$ cat config.mk
export PLATFORM = ihp-sg13g2
export DESIGN_NAME = uart_rx_param_flat
export DESIGN_NICKNAME = d
export VERILOG_FILES = /design/src/rtl/uart_rx_param_if.sv /design/src/rtl/uart_rx_param.sv /design/src/flat_wrapper.sv
export SDC_FILE = /design/constraint.sdc
export NUM_CORES = 1
export LEC_CHECK = 0
export ABC_AREA = 1
export BUFFER_PORTS_ARGS = -buffer_cell sg13g2_buf_2
export CAP_MARGIN = 20
export CORE_MARGIN = 25
export CORE_UTILIZATION = 53
export CTS_BUF_LIST = sg13g2_buf_2
export DETAILED_ROUTE_END_ITERATION = 16
export PLACE_DENSITY = 0.8
export RECOVER_POWER = 100
export SLEW_MARGIN = 30
export SYNTH_ARGS = -nofsm -noshare
export SYNTH_HDL_FRONTEND = slang
export SYNTH_SLANG_ARGS = --single-unit
$ cat constraint.sdc
create_clock -name clk -period 3.5 [get_ports clk]
set_input_delay 0.7 -clock clk [delete_from_list [all_inputs] [get_ports clk]]
set_output_delay 0.7 -clock clk [all_outputs]
set_load 0.01 [all_outputs]
$ cat src/rtl/uart_rx_param_if.sv
// Receive-side handshake and status bundle of uart_rx_param.
// The receiver drives the word, its valid flag and the status pulses; the consumer drives rx_ready.
interface uart_rx_param_if #(
    parameter int P_DATA_BITS = 8
);
    logic [P_DATA_BITS-1:0] rx_data;
    logic                   rx_valid;
    logic                   rx_ready;
    logic                   err_frame;
    logic                   err_parity;
    logic                   err_overrun;
    logic                   rx_break;
    logic                   busy;

    modport master (
        output rx_data, rx_valid, err_frame, err_parity, err_overrun, rx_break, busy,
        input  rx_ready
    );

    modport slave (
        input  rx_data, rx_valid, err_frame, err_parity, err_overrun, rx_break, busy,
        output rx_ready
    );
endinterface

$ cat src/rtl/uart_rx_param.sv
// Parameterised UART receiver using 16x oversampling and a 2-of-3 majority vote per bit.
// It also detects false starts, parity errors, framing errors, overrun and line break.
module uart_rx_param #(
    parameter int P_DATA_BITS = 8,
    parameter int P_PARITY    = 0,
    parameter int P_STOP_BITS = 1,
    parameter int P_DIV_W     = 16
) (
    input  logic               clk,
    input  logic               rst,
    input  logic [P_DIV_W-1:0] baud_div,
    input  logic               uart_in,
    uart_rx_param_if.master    rx
);
    typedef enum logic [2:0] {S_IDLE, S_START, S_DATA, S_PARITY, S_STOP, S_BREAK} state_t;

    state_t                 state_q;
    logic                   sync1_q, sync2_q, prev_q;
    logic [P_DIV_W-1:0]     div_q, div_cnt_q;
    logic [3:0]             tick_cnt_q, bit_cnt_q;
    logic [1:0]             samp_q;
    logic [P_DATA_BITS-1:0] shreg_q, data_q;
    logic                   perr_q, ferr_q, zero_q, fin_q, busy_q, valid_q;
    logic                   err_frame_q, err_parity_q, err_overrun_q, break_q;

    logic run_d, tick_d, dec_d, bit_d, par_exp_d, load_d;

    always_comb begin
        run_d     = (state_q != S_IDLE) && (state_q != S_BREAK);
        tick_d    = run_d && (div_cnt_q == div_q);
        dec_d     = tick_d && (tick_cnt_q == 4'd9);
        bit_d     = (samp_q[1] & samp_q[0]) | (samp_q[1] & sync2_q) | (samp_q[0] & sync2_q);
        par_exp_d = (P_PARITY == 2) ? ~(^shreg_q) : ^shreg_q;
        load_d    = fin_q & ~zero_q & ~ferr_q & (~valid_q | rx.rx_ready);
    end

    // Receive FSM: the tick counter runs freely across bit boundaries once a start is seen.
    always_ff @(posedge clk or posedge rst) begin
        if (rst) begin
            state_q    <= S_IDLE;
            sync1_q    <= 1'b1;
            sync2_q    <= 1'b1;
            prev_q     <= 1'b1;
            div_q      <= '0;
            div_cnt_q  <= '0;
            tick_cnt_q <= '0;
            bit_cnt_q  <= '0;
            samp_q     <= '0;
            shreg_q    <= '0;
            perr_q     <= 1'b0;
            ferr_q     <= 1'b0;
            zero_q     <= 1'b0;
            fin_q      <= 1'b0;
            busy_q     <= 1'b0;
        end else begin
            sync1_q <= uart_in;
            sync2_q <= sync1_q;
            prev_q  <= sync2_q;
            fin_q   <= 1'b0;
            if (run_d) begin
                if (tick_d) begin
                    div_cnt_q  <= '0;
                    tick_cnt_q <= tick_cnt_q + 4'd1;
                end else begin
                    div_cnt_q <= div_cnt_q + 1'b1;
                end
                if (tick_d && (tick_cnt_q == 4'd7 || tick_cnt_q == 4'd8))
                    samp_q <= {samp_q[0], sync2_q};
            end
            case (state_q)
                S_IDLE: begin
                    if (prev_q && !sync2_q) begin
                        state_q    <= S_START;
                        div_q      <= baud_div;
                        div_cnt_q  <= '0;
                        tick_cnt_q <= '0;
                        bit_cnt_q  <= '0;
                        perr_q     <= 1'b0;
                        ferr_q     <= 1'b0;
                        zero_q     <= 1'b1;
                        busy_q     <= 1'b1;
                    end
                end
                S_START: begin
                    if (dec_d) begin
                        if (bit_d) begin
                            state_q <= S_IDLE;
                            busy_q  <= 1'b0;
                        end else begin
                            state_q <= S_DATA;
                        end
                    end
                end
                S_DATA: begin
                    if (dec_d) begin
                        shreg_q   <= {bit_d, shreg_q[P_DATA_BITS-1:1]};
                        zero_q    <= zero_q & ~bit_d;
                        bit_cnt_q <= bit_cnt_q + 4'd1;
                        if (bit_cnt_q == 4'(P_DATA_BITS - 1)) begin
                            bit_cnt_q <= '0;
                            state_q   <= (P_PARITY != 0) ? S_PARITY : S_STOP;
                        end
                    end
                end
                S_PARITY: begin
                    if (dec_d) begin
                        perr_q  <= (bit_d != par_exp_d);
                        zero_q  <= zero_q & ~bit_d;
                        state_q <= S_STOP;
                    end
                end
                S_STOP: begin
                    if (dec_d) begin
                        ferr_q    <= ferr_q | ~bit_d;
                        zero_q    <= zero_q & ~bit_d;
                        bit_cnt_q <= bit_cnt_q + 4'd1;
                        if (bit_cnt_q == 4'(P_STOP_BITS - 1)) begin
                            fin_q <= 1'b1;
                            if (zero_q && !bit_d) begin
                                state_q <= S_BREAK;
                            end else begin
                                state_q <= S_IDLE;
                                busy_q  <= 1'b0;
                            end
                        end
                    end
                end
                S_BREAK: begin
                    if (sync2_q) begin
                        state_q <= S_IDLE;
                        busy_q  <= 1'b0;
                    end
                end
                default: begin
                    state_q <= S_IDLE;
                    busy_q  <= 1'b0;
                end
            endcase
        end
    end

    // Frame completion: break beats framing error, which beats delivery or overrun.
    always_ff @(posedge clk or posedge rst) begin
        if (rst) begin
            data_q        <= '0;
            valid_q       <= 1'b0;
            err_frame_q   <= 1'b0;
            err_parity_q  <= 1'b0;
            err_overrun_q <= 1'b0;
            break_q       <= 1'b0;
        end else begin
            err_frame_q   <= fin_q & ~zero_q & ferr_q;
            err_overrun_q <= fin_q & ~zero_q & ~ferr_q & valid_q & ~rx.rx_ready;
            break_q       <= fin_q & zero_q;
            err_parity_q  <= load_d & perr_q;
            if (load_d) begin
                data_q  <= shreg_q;
                valid_q <= 1'b1;
            end else if (valid_q && rx.rx_ready) begin
                valid_q <= 1'b0;
            end
        end
    end

    assign rx.rx_data     = data_q;
    assign rx.rx_valid    = valid_q;
    assign rx.err_frame   = err_frame_q;
    assign rx.err_parity  = err_parity_q;
    assign rx.err_overrun = err_overrun_q;
    assign rx.rx_break    = break_q;
    assign rx.busy        = busy_q;
endmodule

$ cat src/flat_wrapper.sv
// flat-port wrapper written by rule: the top's interface ports become plain ports
module uart_rx_param_flat 
#(
    parameter int P_DATA_BITS = 8,
    parameter int P_PARITY    = 0,
    parameter int P_STOP_BITS = 1,
    parameter int P_DIV_W     = 16
)
  (clk, rst, baud_div, uart_in, rx_rx_data, rx_rx_valid, rx_err_frame, rx_err_parity, rx_err_overrun, rx_rx_break, rx_busy, rx_rx_ready);
  uart_rx_param_if #(.P_DATA_BITS(P_DATA_BITS)) rx_i ();
  input  logic clk;
  input  logic rst;
  input  logic [P_DIV_W-1:0] baud_div;
  input  logic uart_in;
  output wire logic [$bits(rx_i.rx_data)-1:0] rx_rx_data;
  output wire logic [$bits(rx_i.rx_valid)-1:0] rx_rx_valid;
  output wire logic [$bits(rx_i.err_frame)-1:0] rx_err_frame;
  output wire logic [$bits(rx_i.err_parity)-1:0] rx_err_parity;
  output wire logic [$bits(rx_i.err_overrun)-1:0] rx_err_overrun;
  output wire logic [$bits(rx_i.rx_break)-1:0] rx_rx_break;
  output wire logic [$bits(rx_i.busy)-1:0] rx_busy;
  input wire logic [$bits(rx_i.rx_ready)-1:0] rx_rx_ready;
  assign rx_rx_data = rx_i.rx_data;
  assign rx_rx_valid = rx_i.rx_valid;
  assign rx_err_frame = rx_i.err_frame;
  assign rx_err_parity = rx_i.err_parity;
  assign rx_err_overrun = rx_i.err_overrun;
  assign rx_rx_break = rx_i.rx_break;
  assign rx_busy = rx_i.busy;
  assign rx_i.rx_ready = rx_rx_ready;
  uart_rx_param #(.P_DATA_BITS(P_DATA_BITS), .P_PARITY(P_PARITY), .P_STOP_BITS(P_STOP_BITS), .P_DIV_W(P_DIV_W)) u_core (.clk(clk), .rst(rst), .baud_div(baud_div), .uart_in(uart_in), .rx(rx_i));
endmodule
=== Word-level counts from Yosys, hierarchy flattened ===
Index checks and enable logic that the tools add are counted.

* Add/sub/neg operators: 3
* Reduce and logical (&&, ||, !) cells: 30
* Equality and inequality tests: 23
* Muxes and demuxes: 44
* Bitwise logic cells: 22

{| class="wikitable"
|+ Operator list
! cell !! number
|-
| $mux 16 || 4
|-
| $mux 4 || 8
|-
| $mux 3 || 9
|-
| $ne 2x1->1 const B || 10
|-
| $pmux 3 s6 || 1
|-
| $add 16x1->16 const B || 1
|-
| $eq 16x16->1 || 1
|-
| $mux 1 || 16
|-
| $reduce_and 8->1 || 2
|-
| $and 1x1->1 || 12
|-
| $pmux 4 s3 || 1
|-
| $reduce_and 3->1 || 3
|-
| $add 4x1->4 const B || 2
|-
| $eq 4x3->1 const B || 2
|-
| $eq 4x4->1 const B || 2
|-
| $reduce_bool 2->1 || 4
|-
| $reduce_xor 8->1 || 1
|-
| $logic_and 1x1->1 || 7
|-
| $eq 3x2->1 const B || 2
|-
| $eq 3x3->1 const B || 2
|-
| $not 1->1 || 6
|-
| $pmux 1 s2 || 3
|-
| $reduce_and 2->1 || 3
|-
| $reduce_bool 3->1 || 2
|-
| other kinds (14) || 18
|}

* Output and inout bits: 14
* Input bits: 20
* Register bits: 74
* Word-level logic and storage cells: 143

=== Depth between registers and ports, before layout ===
Gate-level depths: netlist (run 1).

* Word-level depth: 9
* Gate-level depth with buffers: 12
* Gate-level depth less buffers: 12

=== Worst setup path after synthesis (run 1) ===
OpenSTA, ideal clock, no wires.

* Path type: reg2reg
* Start point: reg u_core.state_q[2]
* End point: reg u_core.div_cnt_q[15]
* Period minus slack after synthesis: 1,558 ps
* Arrival time: 1,438 ps
* Cell stages (with the launch flop): 12
* Data required time: 3,381 ps
* Path slack: 1,942 ps
* Library setup time: 119 ps
* Buffers on the path: 0
* Path through: dfrbpq_1 inv_2 nand2_2 nand3_1 nor3_2 nand4_1 nor3_2 nand4_1 nor3_2 nand3_1 nand2_1 nor2b_2

* Longest elaborated chain between the ends: 7
* Elaborated cells on any way between the ends: 9
* Those cells by class: eq/ne (1); mux (4); reduce/logical (4)

{| class="wikitable"
|+ Ends and longest elaborated chain
! item !! RTL line !! source
|-
| start, declared || uart_rx_param.sv:17 || <nowiki>state_t state_q;</nowiki>
|-
| start signal, assigned || uart_rx_param.sv:101 || <nowiki>state_q <= (P_PARITY != 0) ? S_PARITY : S_STOP;</nowiki>
|-
| $ne 3x3->1 / $reduce_bool 3->1 (equally long branches) || uart_rx_param.sv:29 || <nowiki>run_d = (state_q != S_IDLE) && (state_q != S_BREAK);</nowiki>
|-
| $logic_and 1x1->1 || uart_rx_param.sv:29 ||
|-
| $logic_and 1x1->1 || uart_rx_param.sv:30 || <nowiki>tick_d = run_d && (div_cnt_q == div_q);</nowiki>
|-
| $mux 16 || uart_rx_param.sv:61 || <nowiki>if (tick_d) begin</nowiki>
|-
| $mux 16 || uart_rx_param.sv:60 || <nowiki>if (run_d) begin</nowiki>
|-
| $mux 16 || uart_rx_param.sv:72 || <nowiki>if (prev_q && !sync2_q) begin</nowiki>
|-
| $mux 16 * || uart_rx_param.sv:70 || <nowiki>case (state_q)</nowiki>
|-
| end signal, assigned || uart_rx_param.sv:65 || <nowiki>div_cnt_q <= div_cnt_q + 1'b1;</nowiki>
|-
| end, declared || uart_rx_param.sv:19 || <nowiki>logic [P_DIV_W-1:0] div_q, div_cnt_q;</nowiki>
|}

Mark *: on every way between the ends. The rest lies on a longest branch, timed or not.
A chain may end at the register's enable or synchronous reset.

=== Worst setup path in the final report (run 1) ===
* Start point: reg u_core.state_q[1]
* End point: reg u_core.div_cnt_q[15]

The elaborated chain is that of the path after synthesis.

==> qor.yml, run 1 <==
route:
  ant_nets: 0
  drt_iter0_markers: 188
  metal3_length_mm: 4.497
  wl_metal4_um: 361
  wl_per_cell_um: 22.37
  first_pass_iters: 4
  via_per_inst: 5.994
  wl_metal2_mm: 5.854
  drt-total-wl_mm: 10.71
  via_count: 2871
  route.detailed.drc: 0
synth:
  seq_area_frac_synth: 0.5547
  ys_ff_latch: 74
  syn-cell-area_um2: 6535
  syn-mean-instance-area_um2: 16.02
  syn_nets: 428
  synth_flop_cell: "dfrbpq_1"
  syn_inst: 408
  yosysWarnings: 1
  synth_cell_types: 27
timing:
  layout_min_cycle_time_ns: 2.242
  max-slew-margin-rel: 0.8565
  rsz0062_at_grt: "false"
  fin_tns_setup_ns: 0
  drv_slew: 0
  period_share: 0.6407
  drv_fanout: 1
  finalSetupViolCount: 0
  fmax_mhz: 446.0
  clock_skew_ns: 0.009511
  tightestPinTransition_ns: 0.3598
  hold_viol_final: 0
worst_setup_path:
  crit_chain: "nor2_1 -> nand2_1 -> nand3_1 -> nor3_1 -> nand4_1 -> nor3_1 -> nand4_1 -> nor3_1 -> nand3_1 -> nand2_1 -> nor2b_2"
  r2r_slack_ns: 1.26
  startpoint_type: "flop"
  r2r-start: "u_core.state_q[1]"
  cp_common_cell: "nor3_1"
  startpoint: "u_core.state_q[1]"
  arrival_ns: 2.45
  slowest_stage: "nor3_1"
  end_kind: "flop"
  cp_max_fo: 5
  cp_data_required_time_ns: 3.71
  critPathMaxStageDelay_ns: 0.29
  path_class: "flop to flop"
floorplanning:
  core_area_um2: 11680
  fp-row-count: 28
  die_height_um: 161.0
  taps: 0
  dieArea_um2: 25940
  initial_core_util: 0.5593
  die_w_um: 161.0
  num_io_pins: 34
pwr:
  power.leakage_nw: 311.9
  p_per_area_nw_per_um2: 310.6
  ir_drop_mv: 3.294
clock_network:
  ctsHoldBuffers: 0
  tritoncts: "built"
  cts_resized: 0
  cts_buffers: 17
  cts.sinks: 74
  path_clk_slew_ns: 0.06
  insertion_delay_ns: 0.33
  htree_levels: 4
  clk_path_buf_depth: 2
  root_buffer: "buf_2"
  cts_setup_buffers: 0
worst_hold_path:
  worstHoldStart: "u_core.sync1_q"
  hold_class: "flop to flop"
outcome:
  status: "complete, but fails checks"
  violations: "max-fanout violations"
finish:
  layout_commonest_cell: "dfrbpq_1"
  antenna_cells: 0
  syn2layout_area_growth_pct: 8.273
  nNetsFinal: 495
  fin_util: 0.6056
  layout_common_cells: "74 x dfrbpq_1, 65 x inv_1, 56 x nand2_1, 47 x nor2_1, 37 x o21ai_1"
  drive_above_1_share: 0.08142
place:
  portBuffers: 33
  dpl.hpwl_mm: 8.546
  gp_congestion: 0.5008
global_routing:
  antenna_found_initial: 0
  grt_pass1_wl_mm: 17.66
  track_usage: 0.05915
  grt_pass1_vias: 2932
  grt_max_degree: 17
  overflow: 0
run:
  maxCapViolations: 0
[area by class of cell]
cell class / count / area, um^2
fill: 646 / 4609
sequential: 74 / 3625
multi-input combinational: 267 / 2502
timing repair buffer: 54 / 426.4
inverter: 61 / 335.7
clock buffer: 17 / 154.2
clock inverter: 6 / 32.66
[layer usage]
metal | track usage | part of all wire | vias up
Metal1 | - | - | 1520
Metal2 | 0.1512 | 0.55 | 1276
Metal3 | 0.09131 | 0.42 | 75
Metal4 | 0.0008672 | 0.034 | 0
Metal5 | 0 | 0 | -
[cells by family (layout without fill, tap and decap cells)]
family	after synthesis	in the layout	share of synthesized area
AO/OA/AOI/OAI	55	55	0.07881
XOR/XNOR	19	19	0.04220
buffers and inverters	67	138	0.05803
flip-flops	74	74	0.5547
multiplexers	11	11	0.03054
AND/OR/NAND/NOR	182	182	0.2357
[where the power goes]
| group | internal [mW] | switching (mW) | total, mW |
|---|---|---|---|
| registers | 1.36 | 0.0861 | 1.45 |
| clock network | 0.0994 | 0.178 | 0.277 |
| logic | 0.197 | 0.278 | 0.476 |
[synth_stat cells (2+ instances only)]
| cell type | count | area (um^2) |
|---|---|---|
| nand3_1 | 12 | 108.9 |
| inv_1 | 59 | 321.1 |
| buf_1 | 6 | 43.55 |
| nand3b_1 | 2 | 25.40 |
| and3_1 | 2 | 25.40 |
| a21oi_1 | 10 | 90.72 |
| nor2_1 | 46 | 333.8 |
| nor3_1 | 26 | 235.9 |
| xor2_1 | 5 | 72.58 |
| xnor2_1 | 14 | 203.2 |
| dfrbpq_1 | 74 | 3625 |
| nand2b_1 | 10 | 90.72 |
| o21ai_1 | 37 | 335.7 |
| a22oi_1 | 7 | 75.94 |
| inv_2 | 2 | 14.52 |
| nor4_1 | 6 | 65.32 |
| nor2b_1 | 7 | 63.50 |
| nand4_1 | 8 | 87.09 |
| nand2_1 | 55 | 399.2 |
| nor3_2 | 3 | 48.99 |
| mux2_1 | 11 | 199.6 |
[through the flow]
stage | hold WS [ns] | worst slack, ns | cell area (um^2) | instances | total power [mW]
6_report | 0.2010 | 1.258 | 7076 | 479 | 2.198
5_1_grt | 0.2067 | 1.003 | 7076 | 479 | 2.310
4_1_cts | 0.2033 | 1.660 | 7131 | 479 | 2.205
3_3_place_gp | 0.1854 | 1.746 | 6944 | 456 | 1.920
3_5_place_dp | 0.1869 | 1.682 | 6944 | 456 | 1.939
2_1_floorplan | 0.1836 | 1.304 | 6535 | 408 | 1.808
[state kept, by name (all words and copies together) (netlist names), 2 cells and up]
register           flops
u_core.bit_cnt_q       4
u_core.div_q          16
u_core.rx.rx_data      8
u_core.div_cnt_q      16
u_core.state_q         3
u_core.shreg_q         8
u_core.tick_cnt_q      4
u_core.samp_q          2
[path summary, 6_finish.rpt]
kind | to | depth (start not counted)
max in group asynchronous | u_core.div_q[7] | 5
min in group asynchronous | u_core.sync2_q | 2
worst max-delay path | u_core.div_cnt_q[15] | 11
worst min register to register | u_core.sync2_q | 0
worst max register to register | u_core.div_cnt_q[15] | 11
worst min-delay path | u_core.sync2_q | 0
[critical path: cells and delay by family, from the launching register on]
| family | cells | cell delay [ns] |
|---|---|---|
| and+or+nand+nor | 11 | 1.91 |
| DFF | 1 | 0.22 |
No activity file was read; power rests on OpenSTA's default activity.
==> run 2, diff against run 1 <==
--- a/config.mk
+++ b/config.mk
@@ -12,7 +12,7 @@
 export CORE_UTILIZATION = 53
 export CTS_BUF_LIST = sg13g2_buf_2
 export DETAILED_ROUTE_END_ITERATION = 16
-export PLACE_DENSITY = 0.8
+export PLACE_DENSITY = 0.83
 export RECOVER_POWER = 100
 export SLEW_MARGIN = 30
 export SYNTH_ARGS = -nofsm -noshare
==> constraint.sdc (replaced) <==
create_clock -name clk -period 2 [get_ports clk]
set_input_delay 0.4 -clock clk [delete_from_list [all_inputs] [get_ports clk]]
set_output_delay 0.4 -clock clk [all_outputs]
set_load 0.01 [all_outputs]
==> run 2 against run 1 <==
- the flow still finishes with violations (max-fanout violations)
- sequential share of layout area fell by 0.83 points
- core utilization rose by 0.99 points
- critical path depth did not move
- sequential power rose by 74%
- combinational power rose by 78%
- clock skew rose by 0.0021 ns
- flip-flop and latch count did not move
- total power rose by 76%
- hold slack got worse by 0.021 ns
- cell area rose by 1.6%
- die area did not move
- critical path type unchanged
- largest cell class unchanged
==> qor.yml, run 2 (synthesized netlist as in run 1, its figures left out) <==
outcome:
  status: "complete, but fails checks"
  violations: "max-fanout violations"
floorplanning:
  num_io_pins: 34
  initial_core_util: 0.5593
  fp-row-count: 28
  die_w_um: 161.0
  taps: 0
  die_height_um: 161.0
  core_area_um2: 11680
  dieArea_um2: 25940
clock_network:
  path_clk_slew_ns: 0.07
  htree_levels: 4
  cts_buffers: 17
  root_buffer: "buf_2"
  tritoncts: "built"
  ctsHoldBuffers: 0
  insertion_delay_ns: 0.33
  clk_path_buf_depth: 2
  cts.sinks: 74
global_routing:
  overflow: 0
  antenna_found_initial: 0
  grt_max_degree: 17
  grt_pass1_wl_mm: 17.84
  grt_pass1_vias: 3044
  track_usage: 0.05960
route:
  metal3_length_mm: 4.521
  wl_per_cell_um: 22.05
  route.detailed.drc: 0
  first_pass_iters: 4
  wl_metal4_um: 497
  drt_iter0_markers: 202
  wl_metal2_mm: 5.743
  drt-total-wl_mm: 10.76
  ant_nets: 0
  via_per_inst: 6.096
  via_count: 2975
timing:
  tightestPinTransition_ns: 0.2995
  period_share: 0.9425
  hold_viol_final: 0
  fin_tns_setup_ns: 0
  layout_min_cycle_time_ns: 1.885
  max-slew-margin-rel: 0.8806
  clock_skew_ns: 0.01158
  rsz0062_at_grt: "false"
  drv_slew: 0
  finalSetupViolCount: 0
  fmax_mhz: 530.5
  drv_fanout: 1
worst_setup_path:
  startpoint_type: "flop"
  arrival_ns: 2.09
  end_kind: "flop"
  path_class: "flop to flop"
  r2r-start: "u_core.state_q[2]"
  cp_max_fo: 5
  startpoint: "u_core.state_q[2]"
  cp_data_required_time_ns: 2.21
finish:
  drive_above_1_share: 0.09426
  layout_commonest_cell: "dfrbpq_1"
  syn2layout_area_growth_pct: 10.05
  fillers: 624
  antenna_cells: 0
  reg_top3: "u_core.div_cnt_q (16), u_core.div_q (16)"
  layout_common_cells: "74 x dfrbpq_1, 65 x inv_1, 54 x nand2_1, 46 x nor2_1, 43 x buf_1"
  nNetsFinal: 504
  finalInstanceArea_um2: 7192
pwr:
  p_per_area_nw_per_um2: 537.0
  ir_drop_mv: 6.447
  power.leakage_nw: 308.8
worst_hold_path:
  worstHoldStart: "uart_in"
  hold_class: "input port to flop"
place:
  portBuffers: 33
  placed_area_um2: 7004
  dpl.hpwl_mm: 8.468
  gp_congestion: 0.5004
run:
  maxCapViolations: 0
run 2: cell count changes in the layout (fill, tap and decap cells not counted), sizes merged:
cell,delta
buf,+8
dlygate4sd2,+1
run 2: final cells by class:
cell class,instances,area (um^2),share of cell area
Clock inverter,6,32.66,0.004541
Sequential cell,74,3625,0.5040
Timing Repair Buffer,63,499.0,0.06937
Clock buffer,17,154.2,0.02144
Multi-Input combinational cell,267,2546,0.3539
Inverter,61,335.7,0.04667
run 2: path summary, 6_finish.rpt:
kind / depth (start not counted) / slack [ns] / endpoint
worst max-delay path: 11 / 0.12 / u_core.div_cnt_q[15]
worst min-delay path: 2 / 0.18 / u_core.sync1_q
worst max register to register: 11 / 0.12 / u_core.div_cnt_q[15]
worst min register to register: 0 / 0.21 / u_core.sync2_q
max in group asynchronous: 5 / 0.90 / u_core.shreg_q[5]
min in group asynchronous: 2 / 0.46 / u_core.div_cnt_q[12]
run 2: per-layer routing:
| layer | share of wire | GRT usage |
|---|---|---|
| Metal2 | 0.53 | 0.1540 |
| Metal4 | 0.046 | 0.001908 |
| Metal5 | 0 | 0 |
| Metal3 | 0.42 | 0.08997 |
run 2: where the power goes:
part / internal (mW) / switching [mW]
Clock: 0.174 / 0.310
Combinational: 0.350 / 0.497
Sequential: 2.38 / 0.151
run 2: critical path, stage by stage, from the launching register on:
cell and delay, ns:
dfrbpq_1 0.25, inv_2 0.07, nand2_2 0.07, nand3_1 0.13, nor3_2 0.15, nand4_1 0.22
nor3_2 0.18, nand4_1 0.24, nor3_2 0.17, nand3_1 0.13, nand2_1 0.06, nor2b_2 0.10
run 2: what timing repair did:
| action | in CTS | in global routing |
|---|---|---|
| endpoints found under the setup margin | 0 | 8 |
| gates resized for setup | 0 | 3 |
| setup buffers | 0 | 2 |
run 2: metrics by stage:
stage          power [mW]    util  hold WS [ns]  setup slack, ns  instances
2_1_floorplan       3.163       -        0.1836           0.1043        408
3_3_place_gp        3.349  0.5981        0.1849           0.2914        461
3_5_place_dp        3.394  0.5994        0.1856           0.1291        463
4_1_cts             3.864  0.6154        0.1662          0.09186        486
5_1_grt             4.067  0.6155        0.1264         0.008664        488
6_report            3.862  0.6155        0.1799           0.1151        488
